$ cat src/rtl/spike_rate_decoder_if.sv
// Spike-train input, window control and valid/ready result bus of the spike rate decoder.
interface spike_rate_decoder_if #(
  parameter int WIN_W = 8,
  parameter int CNT_W = 8,
  parameter int ISI_W = 8
);
  logic             ena;
  logic             spike_in;
  logic [WIN_W-1:0] window_len;
  logic [CNT_W-1:0] rate_out;
  logic [ISI_W-1:0] isi_out;
  logic             sat;
  logic             rate_valid;
  logic             rate_ready;

  modport master (
    output ena, spike_in, window_len, rate_ready,
    input  rate_out, isi_out, sat, rate_valid
  );

  modport slave (
    input  ena, spike_in, window_len, rate_ready,
    output rate_out, isi_out, sat, rate_valid
  );
endinterface

$ cat src/rtl/spike_rate_decoder.sv
// Decodes a 1-bit spike train into a per-window spike count and last inter-spike
// interval, presented on a registered valid/ready result port.
module spike_rate_decoder #(
  parameter int WIN_W = 8,
  parameter int CNT_W = 8,
  parameter int ISI_W = 8
) (
  input  logic                  clk,
  input  logic                  rst_n,
  spike_rate_decoder_if.slave   bus
);
  typedef enum logic [1:0] {S_IDLE, S_COUNT, S_HOLD} state_t;

  localparam logic [CNT_W-1:0] CNT_MAX = '1;
  localparam logic [ISI_W-1:0] ISI_MAX = '1;
  localparam logic [ISI_W-1:0] GAP_MAX = ISI_MAX - ISI_W'(1);

  state_t           state_q, state_d;
  logic [WIN_W-1:0] len_q, len_d;
  logic [WIN_W-1:0] win_cnt_q, win_cnt_d;
  logic [CNT_W-1:0] spk_cnt_q, spk_cnt_d;
  logic [ISI_W-1:0] gap_cnt_q, gap_cnt_d;
  logic             gap_ovf_q, gap_ovf_d;
  logic [ISI_W-1:0] isi_q, isi_d;
  logic             seen_q, seen_d;
  logic             sat_q, sat_d;
  logic [CNT_W-1:0] rate_o_q, rate_o_d;
  logic [ISI_W-1:0] isi_o_q, isi_o_d;
  logic             sat_o_q, sat_o_d;
  logic             valid_q, valid_d;

  logic             start_ok, do_start;
  logic [CNT_W-1:0] spk_n;
  logic [ISI_W-1:0] gap_n, isi_n;
  logic             gap_ovf_n, seen_n, sat_n;

  assign start_ok = bus.ena && (bus.window_len != '0);

  always_ff @(posedge clk or negedge rst_n) begin
    if (!rst_n) begin
      state_q   <= S_IDLE;
      len_q     <= '0;
      win_cnt_q <= '0;
      spk_cnt_q <= '0;
      gap_cnt_q <= '0;
      gap_ovf_q <= 1'b0;
      isi_q     <= '0;
      seen_q    <= 1'b0;
      sat_q     <= 1'b0;
      rate_o_q  <= '0;
      isi_o_q   <= '0;
      sat_o_q   <= 1'b0;
      valid_q   <= 1'b0;
    end else begin
      state_q   <= state_d;
      len_q     <= len_d;
      win_cnt_q <= win_cnt_d;
      spk_cnt_q <= spk_cnt_d;
      gap_cnt_q <= gap_cnt_d;
      gap_ovf_q <= gap_ovf_d;
      isi_q     <= isi_d;
      seen_q    <= seen_d;
      sat_q     <= sat_d;
      rate_o_q  <= rate_o_d;
      isi_o_q   <= isi_o_d;
      sat_o_q   <= sat_o_d;
      valid_q   <= valid_d;
    end
  end

  always_comb begin
    state_d   = state_q;
    len_d     = len_q;
    win_cnt_d = win_cnt_q;
    spk_cnt_d = spk_cnt_q;
    gap_cnt_d = gap_cnt_q;
    gap_ovf_d = gap_ovf_q;
    isi_d     = isi_q;
    seen_d    = seen_q;
    sat_d     = sat_q;
    rate_o_d  = rate_o_q;
    isi_o_d   = isi_o_q;
    sat_o_d   = sat_o_q;
    valid_d   = valid_q;
    do_start  = 1'b0;
    spk_n     = spk_cnt_q;
    gap_n     = gap_cnt_q;
    gap_ovf_n = gap_ovf_q;
    isi_n     = isi_q;
    seen_n    = seen_q;
    sat_n     = sat_q;

    case (state_q)
      S_IDLE: do_start = start_ok;
      S_COUNT: begin
        if (!bus.ena) begin
          state_d = S_IDLE;
        end else begin
          if (bus.spike_in) begin
            if (spk_cnt_q == CNT_MAX) sat_n = 1'b1;
            else                      spk_n = spk_cnt_q + CNT_W'(1);
            if (seen_q) begin
              // gap_ovf means the true gap ran past the counter, so the ISI is clipped
              if (gap_ovf_q) begin
                isi_n = ISI_MAX;
                sat_n = 1'b1;
              end else begin
                isi_n = gap_cnt_q + ISI_W'(1);
              end
            end
            gap_n     = '0;
            gap_ovf_n = 1'b0;
            seen_n    = 1'b1;
          end else if (seen_q) begin
            if (gap_cnt_q == GAP_MAX) gap_ovf_n = 1'b1;
            else                      gap_n     = gap_cnt_q + ISI_W'(1);
          end
          spk_cnt_d = spk_n;
          gap_cnt_d = gap_n;
          gap_ovf_d = gap_ovf_n;
          isi_d     = isi_n;
          seen_d    = seen_n;
          sat_d     = sat_n;
          win_cnt_d = win_cnt_q + WIN_W'(1);
          if (win_cnt_q == len_q - WIN_W'(1)) begin
            state_d  = S_HOLD;
            rate_o_d = spk_n;
            isi_o_d  = isi_n;
            sat_o_d  = sat_n;
            valid_d  = 1'b1;
          end
        end
      end
      S_HOLD: begin
        if (bus.rate_ready) begin
          valid_d = 1'b0;
          state_d = S_IDLE;
          do_start = start_ok;
        end
      end
      default: state_d = S_IDLE;
    endcase

    if (do_start) begin
      state_d   = S_COUNT;
      len_d     = bus.window_len;
      win_cnt_d = '0;
      spk_cnt_d = '0;
      gap_cnt_d = '0;
      gap_ovf_d = 1'b0;
      isi_d     = '0;
      seen_d    = 1'b0;
      sat_d     = 1'b0;
    end
  end

  assign bus.rate_out   = rate_o_q;
  assign bus.isi_out    = isi_o_q;
  assign bus.sat        = sat_o_q;
  assign bus.rate_valid = valid_q;
endmodule

$ cat src/flat_wrapper.sv
// flat-port wrapper written by rule: the top's interface ports become plain ports
module spike_rate_decoder_flat 
#(
  parameter int WIN_W = 8,
  parameter int CNT_W = 8,
  parameter int ISI_W = 8
)
  (clk, rst_n, bus_ena, bus_spike_in, bus_window_len, bus_rate_ready, bus_rate_out, bus_isi_out, bus_sat, bus_rate_valid);
  spike_rate_decoder_if #(.WIN_W(WIN_W), .CNT_W(CNT_W), .ISI_W(ISI_W)) bus_i ();
  input  logic clk;
  input  logic rst_n;
  input wire logic [$bits(bus_i.ena)-1:0] bus_ena;
  input wire logic [$bits(bus_i.spike_in)-1:0] bus_spike_in;
  input wire logic [$bits(bus_i.window_len)-1:0] bus_window_len;
  input wire logic [$bits(bus_i.rate_ready)-1:0] bus_rate_ready;
  output wire logic [$bits(bus_i.rate_out)-1:0] bus_rate_out;
  output wire logic [$bits(bus_i.isi_out)-1:0] bus_isi_out;
  output wire logic [$bits(bus_i.sat)-1:0] bus_sat;
  output wire logic [$bits(bus_i.rate_valid)-1:0] bus_rate_valid;
  assign bus_i.ena = bus_ena;
  assign bus_i.spike_in = bus_spike_in;
  assign bus_i.window_len = bus_window_len;
  assign bus_i.rate_ready = bus_rate_ready;
  assign bus_rate_out = bus_i.rate_out;
  assign bus_isi_out = bus_i.isi_out;
  assign bus_sat = bus_i.sat;
  assign bus_rate_valid = bus_i.rate_valid;
  spike_rate_decoder #(.WIN_W(WIN_W), .CNT_W(CNT_W), .ISI_W(ISI_W)) u_core (.clk(clk), .rst_n(rst_n), .bus(bus_i));
endmodule
$ cat config.mk
export PLATFORM = asap7
export DESIGN_NAME = spike_rate_decoder_flat
export DESIGN_NICKNAME = d
export VERILOG_FILES = /design/src/rtl/spike_rate_decoder_if.sv /design/src/rtl/spike_rate_decoder.sv /design/src/flat_wrapper.sv
export SDC_FILE = /design/constraint.sdc
export NUM_CORES = 1
export LEC_CHECK = 0
export BUFFER_PORTS_ARGS = -buffer_cell BUFx4_ASAP7_75t_R
export CAP_MARGIN = 0
export CORE_MARGIN = 3
export CORE_UTILIZATION = 54
export CORNER = BC
export CTS_BUF_LIST = BUFx2_ASAP7_75t_R
export DETAILED_ROUTE_END_ITERATION = 16
export PLACE_DENSITY = 0.75
export SLEW_MARGIN = 20
export SYNTH_ARGS = -nofsm -noshare
export SYNTH_HDL_FRONTEND = slang
export SYNTH_SLANG_ARGS = --single-unit
$ cat constraint.sdc
# times in ps, capacitances in fF
create_clock -name clk -period 280 [get_ports clk]
set_input_delay 14 -clock clk [delete_from_list [all_inputs] [get_ports clk]]
set_output_delay 14 -clock clk [all_outputs]
set_load 5 [all_outputs]
==> impl_metrics.yaml, run 1 <==
logic_synthesis:
  ys_types: 36
  seq_area_frac_synth_pct: 45.6
  netlist.area_leader.share_pct: 45.6
  ys.flop_type: "DFFASRHQNx1"
  synth_top_area_cell: "DFFASRHQNx1"
  async_flop_share_pct: 100
  synthTopCellsByArea: "DFFASRHQNx1 46%, OAI21x1 4.9%, OA21x2 4.7%"
  avgSynthCellArea_sq_um: 0.147
  netlist_area_sq_um: 52.4
  yosys_warnings: 1
  synth-seq-cells: 63
  synthCells: 356
cts:
  cts_buffers: 9
  cts_tree: "done"
  clk_latency_ps: 45
  htreeDepth: 3
  clkSinkCount: 63
  clk_pin_slew_ps: 22
  clock_path_buffers: 2
  clock_tree.root_cell: "BUFx2"
critical_path:
  crit_path_end_kind: "register"
  path_max_fanout: 17
  r2r-start: "u_core.len_q[0]"
  reg2reg_setup_slack_ps: 30
  cp-endpoint: "u_core.bus.rate_out[1]"
  critPathRequiredTime_ps: 310
  timing.setup.critical_path_class: "register to register"
  r2r-end: "u_core.bus.rate_out[1]"
  startpoint: "u_core.len_q[0]"
  start_kind: "register"
  cp.arrival_ps: 280
  reg2reg_depth: 7
route:
  drt-vias-per-instance: 6.87
  totalWireLength_um: 998
  drc: 0
  drtPass1Iterations: 4
  wire_per_inst_um: 1.87
  drt_iter0_markers: 106
  drtAntennaViolNets: 0
  vias: 3678
flow_run:
  drv_cap: 0
finish:
  multi_input_area_sq_um: 24.8
  seq_area_sq_um: 23.9
  drive_gt1_share_pct: 29.0
  n_antenna_cell: 0
  final_area_sq_um: 61.0
  nets: 476
  fill_cells: 507
  area_delta_synth_final_pct: 16.5
  fin_cells: 535
floorplanning:
  rows: 35
  ios: 31
  die_y_um: 15.8
  core-area_sq_um: 92.4
  start_util_pct: 56.7
  die_w_um: 15.8
  dieArea_sq_um: 251
status:
  outcome: "finished clean"
global_route:
  grt_pass1_vias: 3265
  grt_max_degree: 64
  grt_pass1_wl_mm: 1.61
  grt-ovfl-total: 0
  gr-usage-all-layers_pct: 4.85
placed_design:
  globalplace.congestion: 0.540
  placed_cells: 504
  io_buffers: 30
  hpwl_um: 737
  dpl_cell_area_sq_um: 58.8
power:
  power_density_nw_per_um2: 18700
  ir_drop_mv: 7.11
  power.leakage_uw: 0.0304
timing:
  finalSetupViolCount: 0
  tightest_slew_ps: 135
  fin_crit_ps: 250
  hold_viol: 0
  fin_skew_ps: 3.87
  tns_ps: 0
  drv_slew: 0
  rsz0062_at_grt: "false"
  fmax_mhz: 4000
  period_share_pct: 89.3
  relSlewSlack_pct: 57.7
min_path:
  hold_class: "input pin to register"
  hold_start: "bus_rate_ready"
-- cells in the final DEF, fill, tap and decap left out, types with 2 or more instances in the layout --
| cell | Yosys | final |
|---|---|---|
| OR4x1 | 12 | 12 |
| OA211x2 | 5 | 5 |
| INVx2 | 1 | 5 |
| AO21x1 | 17 | 17 |
| BUFx3 | 2 | 5 |
| AND2x2 | 10 | 10 |
| OR5x1 | 2 | 2 |
| XOR2x2 | 5 | 5 |
| BUFx2 | 13 | 27 |
| NAND2x1 | 14 | 14 |
| AO22x1 | 5 | 5 |
| AO32x1 | 2 | 2 |
| XNOR2x2 | 8 | 8 |
| INVx1 | 37 | 37 |
| DFFASRHQNx1 | 63 | 63 |
| AND3x1 | 19 | 19 |
| AOI211x1 | 2 | 2 |
| TIEHIx1 | 1 | 63 |
| OR3x1 | 27 | 27 |
| OR2x2 | 11 | 11 |
| BUFx4 | 0 | 30 |
| OAI21x1 | 22 | 22 |
| NOR2x1 | 15 | 15 |
| OAI22x1 | 5 | 5 |
| AO221x1 | 4 | 4 |
| OA21x2 | 24 | 24 |
| AOI21x1 | 17 | 17 |
-- logic make-up after synthesis --
group / synth area share, %
AOI/OAI and AO/OA: 22.2
xor gates and xnor gates: 3.98
other: 0.0835
DFF: 45.6
and+or+nand+nor: 21.2
buffers and inverters: 6.96
-- repair_timing --
item                      in CTS  in global routing
resized for setup              0                  0
hold buffers                  17                  1
setup buffers                  0                  0
hold endpoints to repair      73                 12
-- sequential cells by signal, summed over array words and instances, names as in the netlist --
| name | count |
|---|---|
| u_core.bus.isi_out | 8 |
| u_core.bus.rate_out | 8 |
| u_core.gap_cnt_q | 8 |
| u_core.isi_q | 8 |
| u_core.len_q | 8 |
| u_core.spk_cnt_q | 8 |
| u_core.win_cnt_q | 8 |
| u_core.state_q | 2 |
| u_core.bus.rate_valid | 1 |
| u_core.bus.sat | 1 |
| u_core.gap_ovf_q | 1 |
| u_core.sat_q | 1 |
| u_core.seen_q | 1 |
-- cell type report --
class,instances,area share (%)
clock buffer,9,1.08
clock inverter,4,0.383
inverter,38,2.75
multi-input combinational,234,40.6
sequential,63,39.2
tap,70,3.35
tie,63,4.52
timing repair buffer,54,8.13
-- synthesized netlist by cell type, types with 8 or more instances --
library cell   n
AND2x2        10
AND3x1        19
AO21x1        17
AOI21x1       17
BUFx2         13
DFFASRHQNx1   63
INVx1         37
NAND2x1       14
NOR2x1        15
OA21x2        24
OAI21x1       22
OR2x2         11
OR3x1         27
OR4x1         12
XNOR2x2        8
-- stage by stage --
stage | total power, uW | utilization, % | hold WS, ps | worst slack, ps
after floorplan | 872 | - | -2.90 | 51.7
after global placement | 978 | 63.6 | 35.0 | 38.9
after detailed placement | 984 | 63.6 | 35.3 | 36.6
after CTS | 1150 | 66.0 | 1.26 | 31.3
after global routing | 1190 | 66.0 | 0.443 | 22.3
final | 1140 | 66.0 | 2.47 | 30.0
-- worst max-delay path: stages (launching register included) --
cell	delay [ps]
DFFASRHQNx1	62
AND5x2	39
AND3x1	16
OR4x1	28
AO221x1	30
BUFx3	25
OA21x2	24
AOI21x1	9
-- routing by layer --
metal / GRT usage (%) / vias to the layer above / wire [um]
M6: 0 / 0 / 0
M3: 9.08 / 239 / 474
M7: 0 / - / 0
M4: 1.28 / 40 / 90
M2: 11.6 / 2018 / 382
M1: - / 1381 / -
M5: 1.71 / 0 / 50
-- where the power goes --
group          switching, uW  internal (uW)
Clock                    116           47.2
Combinational            279            241
Sequential              77.8            379
-- worst min-delay path by stage --
stage / end / depth (start not counted)
after floorplan: u_core.bus.isi_out[0] / 0
final: u_core.state_q[1] / 4
after global routing: u_core.state_q[1] / 4
after detailed placement: u_core.len_q[2] / 2
after global placement: u_core.len_q[2] / 2
after CTS: u_core.bus.isi_out[6] / 2
Power figures use the tool's default switching activity.
==> inputs of run 2 (changes only) <==
- BUFFER_PORTS_ARGS: -buffer_cell BUFx4_ASAP7_75t_R -> not set
- DONT_BUFFER_PORTS: not set -> 1
- PLACE_DENSITY: 0.75 -> 0.72
==> impl_metrics.yaml, run 2 (same netlist as run 1, synthesis figures left out) <==
global_route:
  grt_util_m3_pct: 9.34
  grt_pass1_vias: 3286
  grt_util_m4_pct: 1.23
  grt-ovfl-total: 0
  gr-usage-all-layers_pct: 4.83
  top_usage_layer: "M2"
  gr-usage-m2_pct: 11.1
  grt_max_degree: 64
  grt_pass1_wl_mm: 1.59
finish:
  drive_gt1_share_pct: 26.3
  fin_cells: 518
  nets: 457
  area_delta_synth_final_pct: 12.5
  n_antenna_cell: 0
  mostFrequentLayoutCells: "63 x DFFASRHQNx1, 63 x TIEHIx1, 39 x BUFx2, 37 x INVx1, 27 x OR3x1"
cts:
  htreeDepth: 3
  clock_tree.root_cell: "BUFx2"
  cts_tree: "done"
  cts_buffers: 9
  cts_setup_buffers: 0
  clkSinkCount: 63
  clk_latency_ps: 45
  clock_path_buffers: 2
  clk_pin_slew_ps: 25
route:
  drtAntennaViolNets: 0
  drt-vias-per-instance: 7.04
  wire_per_inst_um: 1.93
  drtPass1Iterations: 4
  totalWireLength_mm: 1.00
  vias: 3645
  drt_iter0_markers: 87
  drc: 0
critical_path:
  path_max_fanout: 17
  timing.setup.critical_path_class: "register to register"
  r2r-start: "u_core.len_q[0]"
  cp.arrival_ps: 284
  critPathRequiredTime_ps: 312
  startpoint: "u_core.len_q[0]"
  crit_path_end_kind: "register"
  start_kind: "register"
timing:
  tightest_slew_ps: 214
  relSlewSlack_pct: 33.0
  fmax_mhz: 3960
  fin_skew_ps: 4.07
  period_share_pct: 90.1
  finalSetupViolCount: 0
  drv_slew: 0
  rsz0062_at_grt: "false"
  fin_crit_ps: 252
  tns_ps: 0
  hold_viol: 0
power:
  ir_drop_mv: 6.39
  power_density_nw_per_um2: 18500
  power.leakage_uw: 0.0277
min_path:
  hold_start: "bus_window_len[7]"
  hold_class: "input pin to register"
floorplanning:
  rows: 35
  ios: 31
  die_y_um: 15.8
  start_util_pct: 56.7
  dieArea_sq_um: 251
  die_w_um: 15.8
  core-area_sq_um: 92.4
flow_run:
  drv_cap: 0
status:
  outcome: "finished clean"
placed_design:
  io_buffers: 0
  placed_cells: 474
  hpwl_um: 705
  globalplace.congestion: 0.527
==> run 2: cell types whose count changed in the layout (fill, tap and decap cells not counted), sizes merged <==
cell / before / now
BUF: 63 / 45
INV: 42 / 43
==> run 2: cell type report <==
cell class	instances	area (sq um)
tie	63	2.76
clock buffer	10	0.729
timing repair buffer	35	2.70
fill	488	33.5
multi-input combinational	234	24.8
sequential	63	23.9
clock inverter	5	0.335
inverter	38	1.68
tap	70	2.04
==> run 2: report_power, final <==
| part | internal (uW) | leakage (uW) | switching [uW] |
|---|---|---|---|
| clock network | 54.6 | 0.000647 | 123 |
| registers | 380 | 0.00697 | 76.8 |
| logic | 184 | 0.0201 | 270 |
==> run 2: path summary, 6_finish.rpt <==
kind | to | slack [ps] | cells past startpoint
max in group asynchronous | u_core.gap_cnt_q[3] | 231 | 1
setup / recovery | u_core.bus.isi_out[4] | 28 | 7
hold reg to reg | u_core.seen_q | 40 | 1
hold / removal | u_core.len_q[7] | 3 | 4
min in group asynchronous | u_core.bus.rate_out[4] | 4 | 1
setup reg to reg | u_core.bus.isi_out[4] | 28 | 7
==> run 2: metrics by stage <==
stage	total power (uW)	instance area (sq um)	hold WS (ps)	util, %	setup slack (ps)
global placement	892	55.7	6.18	60.3	38.3
finish	1090	58.9	2.92	63.8	27.6
global route	1130	58.9	0.0186	63.8	23.1
detailed placement	897	55.7	3.11	60.3	34.7
floorplan	872	55.1	-2.90	-	51.7
CTS	1090	58.9	1.56	63.8	30.9
==> run 2: what timing repair did <==
action,4_1_cts,5_1_grt
hold endpoints to repair,83,0
hold buffers,29,0
resized for setup,0,0
==> run 2: worst max-delay path, cell delays in order (launching register included) <==
cell	delay (ps)
DFFASRHQNx1	63
AND5x2	39
AND3x1	16
OR4x1	28
AO221x1	30
BUFx3	25
OA21x2	24
AOI21x1	9
==> run 2: per-layer routing <==
| layer | wire [um] | vias to the layer above |
|---|---|---|
| M1 | - | 1345 |
| M2 | 386 | 2056 |
| M3 | 481 | 213 |
| M4 | 83 | 31 |
| M5 | 49 | 0 |
| M6 | 0 | 0 |
| M7 | 0 | - |
==> inputs of run 3 (changes only) <==
- PLACE_DENSITY: 0.72 -> 0.74
- clock period: 280 -> 210 ps (I/O delays scaled with it)
==> impl_metrics.yaml, run 3 (same netlist as run 1, synthesis figures left out) <==
status:
  outcome: "finished with violations"
  violations: "setup timing"
finish:
  seq_area_sq_um: 23.9
  multi_input_area_sq_um: 24.9
  fill_cells: 472
  nets: 509
  area_delta_synth_final_pct: 22.0
  n_antenna_cell: 0
  drive_gt1_share_pct: 35.4
  final_area_sq_um: 63.9
  mostFrequentLayoutCells: "63 x DFFASRHQNx1, 63 x TIEHIx1, 49 x BUFx2, 37 x INVx1, 37 x BUFx3"
route:
  vias: 3884
  drt_iter0_markers: 44
  wl_m3_um: 544
  wl_m2_um: 392
  wl_m4_um: 101
  drtPass1Iterations: 3
  drc: 0
  wire_per_inst_um: 1.92
  drt-vias-per-instance: 6.81
  drtAntennaViolNets: 0
  totalWireLength_mm: 1.09
cts:
  clock_path_buffers: 2
  htreeDepth: 3
  cts_buffers: 9
  clk_latency_ps: 46
  cts_tree: "done"
  clk_pin_slew_ps: 24
  clock_tree.root_cell: "BUFx2"
  clkSinkCount: 63
timing:
  timing.final.ws_setup_ps: -12.9
  relSlewSlack_pct: 31.1
  hold_viol: 0
  fin_hold_ws_ps: 1.32
  rsz0062_at_grt: "true"
  fin_crit_ps: 223
  finalSetupViolCount: 25
  fin_skew_ps: 4.08
  tightest_slew_ps: 220
  period_share_pct: 106
  fmax_mhz: 4490
  drv_slew: 0
critical_path:
  r2r-end: "u_core.bus.rate_out[6]"
  cp-endpoint: "u_core.bus.rate_out[6]"
  slowest_stage: "DFFASRHQNx1"
  cp.arrival_ps: 256
  reg2reg_depth: 8
  critPathRequiredTime_ps: 243
  path_max_fanout: 8
  path_cells: "BUFx3 > AND4x1 > NOR2x1 > OR4x1 > AO32x2 > BUFx4f > OA21x2 > AOI21x1"
  start_kind: "register"
  crit_path_end_kind: "register"
  timing.setup.critical_path_class: "register to register"
  reg2reg_setup_slack_ps: -13
  r2r-start: "u_core.len_q[0]"
  slowest_delay_ps: 48
  startpoint: "u_core.len_q[0]"
floorplanning:
  die_w_um: 15.8
  core-area_sq_um: 92.4
  dieArea_sq_um: 251
  ios: 31
  die_y_um: 15.8
  rows: 35
  start_util_pct: 56.7
placed_design:
  io_buffers: 0
  dpl_cell_area_sq_um: 58.9
  hpwl_um: 761
  globalplace.congestion: 0.540
power:
  p_sw_share_pct: 42.2
  intPower_uw: 895
  power_density_nw_per_um2: 24300
  p_clk_share_pct: 15.0
  p_sw_uw: 655
  ir_drop_mv: 8.30
  power.leakage_uw: 0.0339
  pwr-share-comb_pct: 47.7
  seqPwrFrac_pct: 37.3
min_path:
  hold_class: "input pin to asynchronous set/reset pin"
global_route:
  grt_pass1_wl_mm: 1.72
  grt_max_degree: 64
  grt-ovfl-total: 0
  gr-usage-all-layers_pct: 5.25
  grt_pass1_vias: 3550
flow_run:
  drv_cap: 0
-- run 3: cell count changes in the layout (fill, tap and decap cells not counted), moves of 2 or more --
cell / previous run / this run
BUFx2: 39 / 49
BUFx3: 5 / 37
BUFx6f: 1 / 8
BUFx4f: 0 / 2
-- run 3: through the flow --
| step | TNS (ps) | utilization, % | std cells | total power, uW | worst slack (ps) |
|---|---|---|---|---|---|
| 2_1_floorplan | -238 | - | 418 | 1170 | -14.8 |
| 6_report | -219 | 69.2 | 570 | 1550 | -12.9 |
| 3_5_place_dp | -195 | 63.8 | 508 | 1260 | -11.8 |
| 5_1_grt | -335 | 69.2 | 570 | 1610 | -18.3 |
| 4_1_cts | -168 | 68.3 | 563 | 1540 | -11.0 |
| 3_3_place_gp | -167 | 63.8 | 508 | 1260 | -9.36 |
-- run 3: how the worst min path moves through the flow --
stage	to	slack, ps	cells past startpoint
floorplan	u_core.bus.isi_out[0]	-6	0
global placement	u_core.gap_cnt_q[4]	3	0
detailed placement	u_core.bus.rate_out[5]	0.5	0
CTS	u_core.len_q[1]	0.03	4
global route	u_core.seen_q	-0.4	5
finish	u_core.bus.rate_out[5]	1	1
-- run 3: timing repair --
action / in CTS / in global routing
setup buffers: 1 / 4
hold buffers: 37 / 3
cloned: 2 / 0
endpoints found under the hold margin: 92 / 3
resized for setup: 9 / 8
setup endpoints to repair: 24 / 32
pin swaps: 6 / 1
-- run 3: metal layers --
metal	vias up	share of wire [%]	track usage [%]
M4	33	9.2	1.17
M3	231	50	10.7
M2	2171	36	11.6
M5	0	4.9	1.95
M6	0	0	0
M1	1449	-	-
M7	-	0	0
-- run 3: layout make-up --
cell class / count / share of cell area, %
multi-input cells: 234 / 39.0
inverters: 38 / 2.62
well taps: 70 / 3.20
clock inverters: 6 / 0.593
tie cells: 63 / 4.31
clock buffers: 9 / 1.03
flip-flops and latches: 63 / 37.4
repair buffers: 87 / 11.8
-- run 3: critical path, delay by kind of cell, from the launching register on --
kind / cells / cell delay, ps
AOI/OAI and AO/OA: 3 / 60
DFF: 1 / 48
buffers and inverters: 2 / 40
and+or+nand+nor: 3 / 61
-- run 3: power groups by stage --
stage               Sequential, uW  Combinational (uW)  Clock (uW)
floorplan                      591                 575           0
global placement               588                 667           0
detailed placement             589                 676           0
CTS                            578                 730         236
global route                   585                 775         250
finish                         578                 739         233
